<file path="config.mk">
export PLATFORM = asap7
export DESIGN_NAME = interval_timer
export DESIGN_NICKNAME = d
export VERILOG_FILES = /design/src/rtl/interval_timer.sv
export SDC_FILE = /design/constraint.sdc
export NUM_CORES = 1
export LEC_CHECK = 0
export BUFFER_PORTS_ARGS = -buffer_cell BUFx2_ASAP7_75t_R
export CAP_MARGIN = 20
export CORE_ASPECT_RATIO = 1.75
export CORE_MARGIN = 0.75
export CORE_UTILIZATION = 50
export CORNER = TC
export DETAILED_ROUTE_END_ITERATION = 10
export PLACE_DENSITY = 0.72
export SLEW_MARGIN = 30
export SYNTH_ARGS = -nofsm -noshare
export SYNTH_HDL_FRONTEND = slang
export SYNTH_SLANG_ARGS = --single-unit
export TNS_END_PERCENT = 100
</file>
<file path="constraint.sdc">
# times in ps, capacitances in fF
create_clock -name clk -period 995 [get_ports clk]
set_input_delay 49.75 -clock clk [delete_from_list [all_inputs] [get_ports clk]]
set_output_delay 49.75 -clock clk [all_outputs]
set_load 2 [all_outputs]
</file>
<file path="src/rtl/interval_timer.sv">
// interval_timer: programmable tick generator with periodic/one-shot modes, pause and shadowed period reload.
module interval_timer #(
  parameter int WIDTH          = 27,
  parameter int DEFAULT_PERIOD = 125_000,
  parameter bit AUTO_START     = 1'b1
) (
  input  logic             clk,
  input  logic             reset,
  input  logic             start,
  input  logic             stop,
  input  logic             en,
  input  logic             mode,
  input  logic             load_period,
  input  logic [WIDTH-1:0] period_in,
  output logic             tick,
  output logic             done,
  output logic             busy,
  output logic [WIDTH-1:0] count
);
  typedef enum logic [1:0] {IDLE, RUN, DONE} state_t;
  state_t state, state_n;
  logic [WIDTH-1:0] count_n, period_q, period_n, shadow;
  logic pend, pend_n, mode_q, mode_n, go, reload;
  assign go     = start && !stop;
  assign tick   = (state == RUN) && en && (count == period_q);
  assign busy   = state == RUN;
  assign done   = state == DONE;
  assign reload = load_period || pend;
  always_comb begin
    state_n  = state;
    count_n  = count;
    period_n = period_q;
    pend_n   = pend;
    mode_n   = mode_q;
    if (load_period) begin
      pend_n = 1'b1;
      if (state != RUN && !go) begin
        period_n = period_in;
        pend_n   = 1'b0;
      end
    end
    if (stop) begin
      state_n = IDLE;
      count_n = '0;
    end else if (start) begin
      state_n = RUN;
      count_n = '0;
      mode_n  = mode;
      if (reload) begin
        period_n = load_period ? period_in : shadow;
        pend_n   = 1'b0;
      end
    end else if (tick) begin
      if (mode_q) state_n = DONE;
      else begin
        count_n = '0;
        // a period loaded on the wrap cycle itself takes effect right here
        if (reload) begin
          period_n = load_period ? period_in : shadow;
          pend_n   = 1'b0;
        end
      end
    end else if (state == RUN && en) begin
      count_n = count + WIDTH'(1);
    end
  end
  always_ff @(posedge clk or posedge reset) begin
    if (reset) begin
      state    <= AUTO_START ? RUN : IDLE;
      count    <= '0;
      period_q <= WIDTH'(DEFAULT_PERIOD);
      shadow   <= WIDTH'(DEFAULT_PERIOD);
      pend     <= 1'b0;
      mode_q   <= 1'b0;
    end else begin
      state    <= state_n;
      count    <= count_n;
      period_q <= period_n;
      pend     <= pend_n;
      mode_q   <= mode_n;
      if (load_period) shadow <= period_in;
    end
  end
endmodule

</file>
======== After elaboration in Yosys (flattened, before gate mapping) ========
Cells that the tools add are included.
cells by class
  add/subtract/negate cells ............... 1
  eq/ne operators ......................... 5
  muxes and demuxes ....................... 24
  bitwise gates (word level) .............. 1
  reduce and logical (&&, ||, !) cells .... 13
operators with widths
  operator               number
  $mux 27                13
  $add 27x1->27 const B  1
  $eq 27x27->1           1
  $mux 2                 4
  $mux 1                 7
  $reduce_and 2->1       3
  $reduce_bool 3->1      2
  $logic_and 1x1->1      4
  $ne 4x4->1 const B     1
  $reduce_bool 4->1      1
  $eq 2x1->1 const B     1
  $eq 2x2->1 const B     1
  $logic_not 1->1        2
  $ne 2x1->1 const B     1
  $logic_or 1x1->1       1
  $not 1->1              1
storage, ports and cells
  bits in registers ....................... 85
  output and inout bits ................... 30
  logic and storage cells ................. 50

======== Logic depth before layout (Yosys ltp) ========
Gate-level depths: netlist of run 1.
  depth in word-level cells ............... 11
  mapped depth ............................ 10
  mapped depth without buffers ............ 7

======== Worst setup path after synthesis of run 1 ========
OpenSTA, ideal clock, no wires.
  path type ............................... reg2reg
  start point ............................. register count[3]
  end point ............................... register count[25]
  setup time .............................. 25.0 ps
  arrival time ............................ 399.4 ps
  required time ........................... 970.0 ps
  slack ................................... 570.6 ps
  cell stages (with the launch flop) ...... 9
  buffers on the path ..................... 1
  cells stage by stage .................... DFFASRHQNx1 OR5x1 OR5x1 OR5x1 BUFx3 OR4x1 OR2x2 OR3x1 AOI21x1
between the ends
  cells in the longest elaborated chain, start to end .. 5
  elaborated cells between the ends (all ways) .. 10
  those cells by class .................... add/sub (1); eq/ne (2); mux (4); reduce/logical (3)
RTL lines
  element                                               RTL line  text
  start: declaration                                    18        output logic [WIDTH-1:0] count
  start signal: assignment                              77        count <= count_n;
  $add 27x1->27 / $eq 27x27->1 (equally long branches)  64, 25
  $mux 27 / $logic_and 1x1->1 (equally long branches)   63, 25
  $mux 27                                               53        end else if (tick) begin
  $mux 27                                               45        end else if (start) begin
  $mux 27                                               42        if (stop) begin
Several ways; a longest one is shown, not always the timed one. The select of a mux whose other input is x is not followed.
A chain may end at the register's enable or synchronous reset.

======== Worst setup path in the final report of run 1 ========
  start point ............................. register count[10]
  end point ............................... output tick
between the ends
  cells in the longest elaborated chain, start to end .. 2
RTL lines
  element            RTL line  text
  $eq 27x27->1       25        assign tick = (state == RUN) && en && (count == period_q);
  $logic_and 1x1->1  25
  end: declaration   15        output logic tick,
No other way between the ends.

==> flow_summary.html, run 1 <==
<table>
<tr><th>Metric</th><th>Value</th></tr>
<tr><th colspan="2">Critical path</th></tr>
<tr><td>Timing startpoint of the critical path</td><td>count[10]$_DFFE_PP0P_</td></tr>
<tr><td>Cell class contributing the biggest share of worst-path delay</td><td>simple AND/OR/NAND/NOR gates</td></tr>
<tr><td>Buffer and inverter count on the worst path</td><td>2</td></tr>
<tr><td>Startpoint Class</td><td>register</td></tr>
<tr><td>Stage delay of the slowest cell on the critical path</td><td>83 ps</td></tr>
<tr><td>CP arrival</td><td>408 ps</td></tr>
<tr><td>RR Startpoint</td><td>count[3]$_DFFE_PP0P_</td></tr>
<tr><td>Worst Path Class, Setup</td><td>reg -&gt; out</td></tr>
<tr><td>Master of the slowest instance on the critical path</td><td>DFFASRHQNx1_ASAP7_75t_R</td></tr>
<tr><td>Worst Setup End Kind</td><td>output port</td></tr>
<tr><td>Most frequent cell on the critical path</td><td>AND4x1_ASAP7_75t_R</td></tr>
<tr><td>Cell chain of the critical path</td><td>XNOR2x2 &gt; AND4x1 &gt; AND5x1 &gt; AND4x1 &gt; NAND2x1 &gt; INVx1 &gt; BUFx2</td></tr>
<tr><td>Highest net fanout along the worst path</td><td>13</td></tr>
<tr><td>CP Data Required Time</td><td>945 ps</td></tr>
<tr><th colspan="2">Power</th></tr>
<tr><td>Combinational Power Share</td><td>24.0%</td></tr>
<tr><td>Net switching share of the total power</td><td>31.4%</td></tr>
<tr><td>Maximum vdd ir drop</td><td>0.779 mV</td></tr>
<tr><td>Proportion of power drawn by flip-flops and latches</td><td>45.1%</td></tr>
<tr><td>Clock group share of total power</td><td>30.9%</td></tr>
<tr><td>Power density over cell area</td><td>2530 nW/um2</td></tr>
<tr><td>Switching component of the power</td><td>0.0645 mW</td></tr>
<tr><td>Internal Dissipation</td><td>0.141 mW</td></tr>
<tr><td>Leakage power</td><td>54.5 nW</td></tr>
<tr><th colspan="2">Synthesis</th></tr>
<tr><td>Warnings, synthesis</td><td>1</td></tr>
<tr><td>Most used flip-flop cell after synthesis</td><td>DFFASRHQNx1_ASAP7_75t_R</td></tr>
<tr><td>Yosys reg bits</td><td>85</td></tr>
<tr><td>Cell area after synthesis</td><td>68.7 um2</td></tr>
<tr><td>Main area contributors after synthesis</td><td>DFFASRHQNx1_ASAP7_75t_R (47%), AO21x1_ASAP7_75t_R (9.3%), NOR2x1_ASAP7_75t_R (7.6%), XNOR2x2_ASAP7_75t_R (6.8%), OA21x2_ASAP7_75t_R (4.8%)</td></tr>
<tr><td>Async S/R FF share, synth</td><td>100%</td></tr>
<tr><td>Sequential-to-total area share from yosys stat</td><td>46.9%</td></tr>
<tr><td>Gate count after technology mapping</td><td>475</td></tr>
<tr><td>Number of unique standard cell types used by synthesis</td><td>27</td></tr>
<tr><td>Most common library cells after synthesis</td><td>DFFASRHQNx1_ASAP7_75t_R (85), AO21x1_ASAP7_75t_R (73), NOR2x1_ASAP7_75t_R (60)</td></tr>
<tr><td>Cell with the most instances after synthesis</td><td>DFFASRHQNx1_ASAP7_75t_R</td></tr>
<tr><td>Share of the synthesized area in the top cell type</td><td>46.9%</td></tr>
<tr><td>Synthesized area divided by synthesized cell count</td><td>0.145 um2</td></tr>
<tr><td>Cell taking the most area after synthesis</td><td>DFFASRHQNx1_ASAP7_75t_R</td></tr>
<tr><th colspan="2">Clock tree</th></tr>
<tr><td>Max Buffers Root-to-Sink</td><td>2</td></tr>
<tr><td>Clock-pin slew on the worst setup and hold paths</td><td>26 ps</td></tr>
<tr><td>Library cell used as clock root buffer</td><td>BUFx4_ASAP7_75t_R</td></tr>
<tr><td>Hold buffer count at cts</td><td>0</td></tr>
<tr><td>TritonCTS buffer count</td><td>9</td></tr>
<tr><td>Clk sinks</td><td>85</td></tr>
<tr><td>Quantity of gates resized following cts</td><td>0</td></tr>
<tr><td>Total number of H-tree levels</td><td>3</td></tr>
<tr><td>Latest clock arrival within the worst-skew pair</td><td>64 ps</td></tr>
<tr><td>TritonCTS clock tree</td><td>done</td></tr>
<tr><td>Number of buffers added for setup after CTS</td><td>0</td></tr>
<tr><th colspan="2">STA</th></tr>
<tr><td>Actual transition at the worst max-transition pin</td><td>182 ps</td></tr>
<tr><td>Normalized max-slew margin</td><td>43.0%</td></tr>
<tr><td>Maximum clock frequency</td><td>2190 MHz</td></tr>
<tr><td>Max Slew Vio Count</td><td>0</td></tr>
<tr><td>Ratio of final minimum period to clock period</td><td>46.0%</td></tr>
<tr><td>Final critical-path required period</td><td>457 ps</td></tr>
<tr><td>Min setup slack post-route</td><td>538 ps</td></tr>
<tr><td>Setup TNS after final layout</td><td>0 ps</td></tr>
<tr><td># setup viols final</td><td>0</td></tr>
<tr><td>Final Hold Fails</td><td>0</td></tr>
<tr><td>Post-Route Hold Slack</td><td>4.09 ps</td></tr>
<tr><td>RSZ-0062 raised after global routing</td><td>no</td></tr>
<tr><td>Post-route clock skew</td><td>4.79 ps</td></tr>
<tr><th colspan="2">Routing</th></tr>
<tr><td>First-pass iteration count of the detailed router</td><td>4</td></tr>
<tr><td>Wire length per cell</td><td>1.86 um</td></tr>
<tr><td>Detailed router's first-iteration violation count</td><td>160</td></tr>
<tr><td>Drt drc</td><td>0</td></tr>
<tr><td>Remaining antenna violation count after routing</td><td>0</td></tr>
<tr><td>Per-cell via count in the routed design</td><td>6.54</td></tr>
<tr><td>Total vias in the final route</td><td>4782</td></tr>
<tr><td>M3 wire length</td><td>736 um</td></tr>
<tr><td>Aggregate routed wire length</td><td>1360 um</td></tr>
<tr><td>M4 Routed Length</td><td>97 um</td></tr>
<tr><td>Post-route M2 wirelength</td><td>465 um</td></tr>
<tr><th colspan="2">Placed design</th></tr>
<tr><td>Placer congestion estimate</td><td>0.622</td></tr>
<tr><td>Count of input and output buffers</td><td>63</td></tr>
<tr><td>Placement-stage worst setup slack</td><td>519 ps</td></tr>
<tr><td>HPWL after DPL</td><td>1010 um</td></tr>
<tr><td>Instance count after placement with tap cells included</td><td>715</td></tr>
<tr><th colspan="2">Floorplan</th></tr>
<tr><td>Total I/O pin count</td><td>64</td></tr>
<tr><td>Floorplan die area</td><td>176 um2</td></tr>
<tr><td>Die Y-Extent</td><td>17.0 um</td></tr>
<tr><td>Core footprint</td><td>136 um2</td></tr>
<tr><td>Die span in x</td><td>10.4 um</td></tr>
<tr><td>Starting density of the core</td><td>50.4%</td></tr>
<tr><td>Num rows</td><td>57</td></tr>
<tr><th colspan="2">GRT</th></tr>
<tr><td>Vias in the first global route</td><td>4546</td></tr>
<tr><td>Grt total ovfl</td><td>0</td></tr>
<tr><td>All-Layer GR Usage</td><td>9.73%</td></tr>
<tr><td>Global-route wire length before repair</td><td>2210 um</td></tr>
<tr><td>Largest net degree at the start of global routing</td><td>56</td></tr>
<tr><th colspan="2">Layout</th></tr>
<tr><td>Non-filler instance count after layout</td><td>731</td></tr>
<tr><td>Nets</td><td>646</td></tr>
<tr><td>Area growth from synthesis to layout</td><td>17.9%</td></tr>
<tr><td>Antenna diodes</td><td>0</td></tr>
<tr><td>Share of post-route cells with drive strength above 1</td><td>27.9%</td></tr>
<tr><th colspan="2">Outcome</th></tr>
<tr><td>Status</td><td>completed</td></tr>
<tr><th colspan="2">Min path</th></tr>
<tr><td>Class of the worst hold path</td><td>in -&gt; async</td></tr>
<tr><th colspan="2">Flow run</th></tr>
<tr><td>Max capacitance violation total</td><td>0</td></tr>
</table>
[routing by layer]
layer	track usage (%)	up-vias	part of all wire, %
M5	3.80	0	4.6
M3	21.1	267	54
M4	2.00	59	7.1
M2	20.6	2667	34
M7	0	-	0
M6	0	0	0
M1	-	1789	-
[cells by family (layout without fill, tap and decap cells)]
group	count (synthesis)	in the layout	share of synthesized area [%]
xor gates and xnor gates	29	29	6.77
and+or+nand+nor	157	157	20.7
other	1	85	0.0636
DFF	85	85	46.9
buffers and inverters	63	121	5.13
AOI/OAI and AO/OA	140	140	20.4
[cells in the final DEF, fill, tap and decap left out, types with 2 or more instances in the layout]
| cell | n |
|---|---|
| DFFASRHQNx1_ASAP7_75t_R | 85 |
| TIEHIx1_ASAP7_75t_R | 85 |
| AO21x1_ASAP7_75t_R | 72 |
| BUFx2_ASAP7_75t_R | 65 |
| NOR2x1_ASAP7_75t_R | 60 |
| INVx1_ASAP7_75t_R | 36 |
| NAND2x1_ASAP7_75t_R | 35 |
| OA21x2_ASAP7_75t_R | 32 |
| XNOR2x2_ASAP7_75t_R | 29 |
| OR3x1_ASAP7_75t_R | 14 |
| OAI21x1_ASAP7_75t_R | 13 |
| AND2x2_ASAP7_75t_R | 10 |
| AND4x1_ASAP7_75t_R | 9 |
| BUFx4_ASAP7_75t_R | 9 |
| OR4x1_ASAP7_75t_R | 8 |
| AOI21x1_ASAP7_75t_R | 8 |
| AND3x1_ASAP7_75t_R | 7 |
| OA211x2_ASAP7_75t_R | 7 |
| OR2x2_ASAP7_75t_R | 6 |
| AND5x1_ASAP7_75t_R | 4 |
| OR5x1_ASAP7_75t_R | 3 |
| BUFx8_ASAP7_75t_R | 3 |
| BUFx3_ASAP7_75t_R | 3 |
| AO32x1_ASAP7_75t_R | 2 |
| BUFx12f_ASAP7_75t_R | 2 |
[stage by stage]
step | power (mW) | instance area (um2) | util [%]
after global routing | 0.212 | 81.0 | 59.5
final | 0.205 | 81.0 | 59.5
after detailed placement | 0.144 | 79.2 | 58.1
after CTS | 0.206 | 81.0 | 59.4
after global placement | 0.142 | 78.7 | 57.8
after floorplan | 0.136 | 72.4 | -
[final timing paths]
check	depth (start not counted)	end	slack (ps)
worst max register to register	7	count[21]$_DFFE_PP0P_	539
max in group asynchronous	3	period_q[3]$_DFF_PP1_	796
worst min register to register	1	pend$_DFF_PP0_	70
min in group clk	2	shadow[15]$_DFF_PP1_	7
worst max-delay path	7	tick	538
worst min-delay path	2	shadow[20]$_DFF_PP0_	4
[power groups by stage]
stage / clock network (mW) / logic [mW] / registers [mW]
2_1_floorplan: 0 / 0.0424 / 0.0935
3_3_place_gp: 0 / 0.0478 / 0.0947
3_5_place_dp: 0 / 0.0491 / 0.0948
4_1_cts: 0.0641 / 0.0492 / 0.0925
5_1_grt: 0.0668 / 0.0518 / 0.0931
6_report: 0.0633 / 0.0493 / 0.0925
[state kept, by name (all words and copies together) (netlist names)]
name / flops
count: 27
mode_q: 1
pend: 1
period_q: 27
shadow: 27
state: 2
[cell type report]
class / instances / area (um2)
clock buffers: 14 / 1.59
clock inverters: 2 / 0.190
fillers: 747 / 55.3
inverters: 37 / 1.65
multi-input cells: 326 / 33.0
flip-flops and latches: 85 / 32.2
well taps: 114 / 3.32
tie cells: 85 / 3.72
repair buffers: 68 / 5.38
No activity file was read; power rests on OpenSTA's default activity.
==> inputs of run 2 (changes only) <==
--- a/config.mk
+++ b/config.mk
@@ -5,6 +5,7 @@
 export SDC_FILE = /design/constraint.sdc
 export NUM_CORES = 1
 export LEC_CHECK = 0
+export ABC_AREA = 1
 export BUFFER_PORTS_ARGS = -buffer_cell BUFx2_ASAP7_75t_R
 export CAP_MARGIN = 20
 export CORE_ASPECT_RATIO = 1.75
@@ -12,7 +13,7 @@
 export CORE_UTILIZATION = 50
 export CORNER = TC
 export DETAILED_ROUTE_END_ITERATION = 10
-export PLACE_DENSITY = 0.72
+export PLACE_DENSITY = 0.71
 export SLEW_MARGIN = 30
 export SYNTH_ARGS = -nofsm -noshare
 export SYNTH_HDL_FRONTEND = slang
==> constraint.sdc (replaced) <==
# times in ps, capacitances in fF
create_clock -name clk -period 465 [get_ports clk]
set_input_delay 23.25 -clock clk [delete_from_list [all_inputs] [get_ports clk]]
set_output_delay 23.25 -clock clk [all_outputs]
set_load 2 [all_outputs]
==> run 2 against run 1 <==
Against the previous run: synthesized area up 37%; critical path type is now reg -> reg; critical path depth rose by 4; register-to-register slack lost 490 ps; count of clock-buffer cells in the layout decreased by 4; synthesized cell count grew 39%; power increased to 2.6 times the previous value; largest power group unchanged; highest routed layer unchanged; first-iteration DRC count is 6.3% lower; sequential power grew 120%; critical endpoint is now count[1]$_DFFE_PP0P_.
==> flow_summary.html, run 2 <==
<table>
<tr><th>Metric</th><th>Value</th></tr>
<tr><th colspan="2">Routing</th></tr>
<tr><td>Remaining antenna violation count after routing</td><td>0</td></tr>
<tr><td>First-pass iteration count of the detailed router</td><td>4</td></tr>
<tr><td>Drt drc</td><td>0</td></tr>
<tr><td>Detailed router's first-iteration violation count</td><td>150</td></tr>
<tr><td>Wire length per cell</td><td>1.94 um</td></tr>
<tr><td>Total vias in the final route</td><td>6028</td></tr>
<tr><td>Aggregate routed wire length</td><td>1870 um</td></tr>
<tr><td>Per-cell via count in the routed design</td><td>6.26</td></tr>
<tr><th colspan="2">GRT</th></tr>
<tr><td>Vias in the first global route</td><td>6022</td></tr>
<tr><td>Largest net degree at the start of global routing</td><td>55</td></tr>
<tr><td>All-Layer GR Usage</td><td>10.2%</td></tr>
<tr><td>Global-route wire length before repair</td><td>2970 um</td></tr>
<tr><td>Grt total ovfl</td><td>0</td></tr>
<tr><th colspan="2">Critical path</th></tr>
<tr><td>Highest net fanout along the worst path</td><td>17</td></tr>
<tr><td>Startpoint Class</td><td>register</td></tr>
<tr><td>Worst Setup End Kind</td><td>register</td></tr>
<tr><td>CP Data Required Time</td><td>514 ps</td></tr>
<tr><td>CP arrival</td><td>464 ps</td></tr>
<tr><td>Worst Path Class, Setup</td><td>reg -&gt; reg</td></tr>
<tr><th colspan="2">STA</th></tr>
<tr><td>Setup TNS after final layout</td><td>0 ps</td></tr>
<tr><td>Min setup slack post-route</td><td>49.8 ps</td></tr>
<tr><td>Final critical-path required period</td><td>415 ps</td></tr>
<tr><td>Max Slew Vio Count</td><td>0</td></tr>
<tr><td>Normalized max-slew margin</td><td>37.2%</td></tr>
<tr><td>Ratio of final minimum period to clock period</td><td>89.3%</td></tr>
<tr><td># setup viols final</td><td>0</td></tr>
<tr><td>Final Hold Fails</td><td>0</td></tr>
<tr><td>Maximum clock frequency</td><td>2410 MHz</td></tr>
<tr><td>Actual transition at the worst max-transition pin</td><td>201 ps</td></tr>
<tr><td>Post-Route Hold Slack</td><td>6.28 ps</td></tr>
<tr><td>Post-route clock skew</td><td>6.03 ps</td></tr>
<tr><td>RSZ-0062 raised after global routing</td><td>no</td></tr>
<tr><th colspan="2">Clock tree</th></tr>
<tr><td>Quantity of gates resized following cts</td><td>0</td></tr>
<tr><td>Latest clock arrival within the worst-skew pair</td><td>68 ps</td></tr>
<tr><td>TritonCTS buffer count</td><td>9</td></tr>
<tr><td>TritonCTS clock tree</td><td>done</td></tr>
<tr><td>Total number of H-tree levels</td><td>3</td></tr>
<tr><td>Max Buffers Root-to-Sink</td><td>2</td></tr>
<tr><td>Clk sinks</td><td>85</td></tr>
<tr><td>Number of buffers added for setup after CTS</td><td>0</td></tr>
<tr><td>Library cell used as clock root buffer</td><td>BUFx4_ASAP7_75t_R</td></tr>
<tr><td>Clock-pin slew on the worst setup and hold paths</td><td>30 ps</td></tr>
<tr><td>Hold buffer count at cts</td><td>59</td></tr>
<tr><th colspan="2">Synthesis</th></tr>
<tr><td>Cell area after synthesis</td><td>93.9 um2</td></tr>
<tr><td>Number of unique standard cell types used by synthesis</td><td>33</td></tr>
<tr><td>Most used flip-flop cell after synthesis</td><td>DFFASRHQNx1_ASAP7_75t_R</td></tr>
<tr><td>Gate count after technology mapping</td><td>660</td></tr>
<tr><td>Sequential-to-total area share from yosys stat</td><td>34.3%</td></tr>
<tr><td>Most common library cells after synthesis</td><td>NOR2x1_ASAP7_75t_R (127), DFFASRHQNx1_ASAP7_75t_R (85), NAND2x1_ASAP7_75t_R (67)</td></tr>
<tr><td>Cell with the most instances after synthesis</td><td>NOR2x1_ASAP7_75t_R</td></tr>
<tr><td>Yosys reg bits</td><td>85</td></tr>
<tr><td>Main area contributors after synthesis</td><td>DFFASRHQNx1_ASAP7_75t_R (34%), NOR2x1_ASAP7_75t_R (12%), NAND2x1_ASAP7_75t_R (6.2%), NAND2x2_ASAP7_75t_R (6.2%), NAND3x1_ASAP7_75t_R (6.0%)</td></tr>
<tr><td>Cell taking the most area after synthesis</td><td>DFFASRHQNx1_ASAP7_75t_R</td></tr>
<tr><td>Warnings, synthesis</td><td>1</td></tr>
<tr><td>Async S/R FF share, synth</td><td>100%</td></tr>
<tr><td>Synthesized area divided by synthesized cell count</td><td>0.142 um2</td></tr>
<tr><td>Share of the synthesized area in the top cell type</td><td>34.3%</td></tr>
<tr><th colspan="2">Layout</th></tr>
<tr><td>Footprint of the multi-input gates</td><td>53.3 um2</td></tr>
<tr><td>Share of post-route cells with drive strength above 1</td><td>31.0%</td></tr>
<tr><td>Fillers</td><td>1006</td></tr>
<tr><td>Registers with the most flip-flops</td><td>count (27), period_q (27), shadow (27)</td></tr>
<tr><td>Antenna diodes</td><td>0</td></tr>
<tr><td>Post-Layout Inst Area</td><td>108 um2</td></tr>
<tr><td>Most common library cell in the layout ignoring fill and taps</td><td>NOR2x1_ASAP7_75t_R</td></tr>
<tr><td>Nets</td><td>860</td></tr>
<tr><td>Area growth from synthesis to layout</td><td>14.5%</td></tr>
<tr><td>Storage cell area</td><td>32.2 um2</td></tr>
<tr><td>Commonest cells after routing, fill and taps aside</td><td>NOR2x1_ASAP7_75t_R (127), BUFx2_ASAP7_75t_R (122), DFFASRHQNx1_ASAP7_75t_R (85), TIEHIx1_ASAP7_75t_R (85), NAND2x1_ASAP7_75t_R (67)</td></tr>
<tr><th colspan="2">Power</th></tr>
<tr><td>Power density over cell area</td><td>4950 nW/um2</td></tr>
<tr><td>Leakage power</td><td>71.3 nW</td></tr>
<tr><td>Maximum vdd ir drop</td><td>2.06 mV</td></tr>
<tr><th colspan="2">Floorplan</th></tr>
<tr><td>Core footprint</td><td>184 um2</td></tr>
<tr><td>Num rows</td><td>66</td></tr>
<tr><td>Die span in x</td><td>11.9 um</td></tr>
<tr><td>Floorplan die area</td><td>233 um2</td></tr>
<tr><td>Starting density of the core</td><td>51.1%</td></tr>
<tr><td>Total I/O pin count</td><td>64</td></tr>
<tr><td>Die Y-Extent</td><td>19.6 um</td></tr>
<tr><th colspan="2">Placed design</th></tr>
<tr><td>Count of input and output buffers</td><td>63</td></tr>
<tr><td>Placed standard-cell area</td><td>101 um2</td></tr>
<tr><td>Placement-stage worst setup slack</td><td>56.4 ps</td></tr>
<tr><td>Placer congestion estimate</td><td>0.612</td></tr>
<tr><td>HPWL after DPL</td><td>1430 um</td></tr>
<tr><th colspan="2">Outcome</th></tr>
<tr><td>Status</td><td>completed</td></tr>
<tr><th colspan="2">Min path</th></tr>
<tr><td>Class of the worst hold path</td><td>in -&gt; reg</td></tr>
<tr><th colspan="2">Flow run</th></tr>
<tr><td>Max capacitance violation total</td><td>0</td></tr>
</table>
-- run 2: cell count changes in the layout (fill, tap and decap cells not counted), sizes merged, moves of 31 or more --
cell and change:
BUF +62, NAND2 +72, NAND3 +35, NOR2 +73, OA21 -31, XOR2 +31
-- run 2: worst paths after layout --
kind                                        from                     end  slack (ps)  cells past startpoint
min in group asynchronous                  reset  period_q[12]$_DFF_PP0_          11                      4
max                        count[21]$_DFFE_PP0P_    count[1]$_DFFE_PP0P_          50                     11
min                                 period_in[9]   period_q[9]$_DFF_PP0_           6                      5
max reg2reg                count[21]$_DFFE_PP0P_    count[1]$_DFFE_PP0P_          50                     11
min reg2reg                 state[1]$_DFFE_PP0P_    state[1]$_DFFE_PP0P_          69                      1
max in group asynchronous                  reset    state[0]$_DFFE_PP1P_         337                      5
-- run 2: logic make-up after synthesis --
family / count (synthesis) / synth area share (%)
and+or+nand+nor: 302 / 34.9
buffers and inverters: 107 / 8.85
AOI/OAI and AO/OA: 106 / 11.6
DFF: 85 / 34.3
xor gates and xnor gates: 59 / 10.3
other: 1 / 0.0466
-- run 2: layout make-up --
class | instances | area share (%)
inverter | 44 | 2.03
clock buffer | 10 | 1.02
sequential | 85 | 30.0
multi-input combinational | 467 | 49.6
tie | 85 | 3.46
clock inverter | 6 | 0.827
timing repair buffer | 134 | 9.52
tap | 132 | 3.58
-- run 2: metrics by stage --
stage | utilization (%) | total power [mW] | cells
final | 58.5 | 0.532 | 963
after global placement | 55.1 | 0.386 | 888
after global routing | 58.5 | 0.550 | 963
after detailed placement | 55.1 | 0.389 | 888
after CTS | 58.5 | 0.533 | 963
after floorplan | - | 0.374 | 744
-- run 2: power breakdown --
group	switching [mW]	internal, mW
Clock	0.0890	0.0513
Combinational	0.102	0.0837
Sequential	0.0232	0.183
Total	0.214	0.318
-- run 2: layer usage --
layer / global-route usage (%) / wire (um)
M5: 3.34 / 67
M3: 24.2 / 1100
M6: 0 / 0
M7: 0 / 0
M2: 19.8 / 616
M4: 1.63 / 83
-- run 2: worst max-delay path, stage by stage (launching register included) --
cell                     delay, ps
DFFASRHQNx1_ASAP7_75t_R         93
XNOR2x1_ASAP7_75t_R             41
NAND2x2_ASAP7_75t_R             21
NOR2x2_ASAP7_75t_R              19
NAND2x2_ASAP7_75t_R             18
NOR2x2_ASAP7_75t_R              15
NAND2x2_ASAP7_75t_R             17
OAI21x1_ASAP7_75t_R             33
NAND2x2_ASAP7_75t_R             52
BUFx6f_ASAP7_75t_R              41
NAND2x1_ASAP7_75t_R             19
NAND2x2_ASAP7_75t_R             15
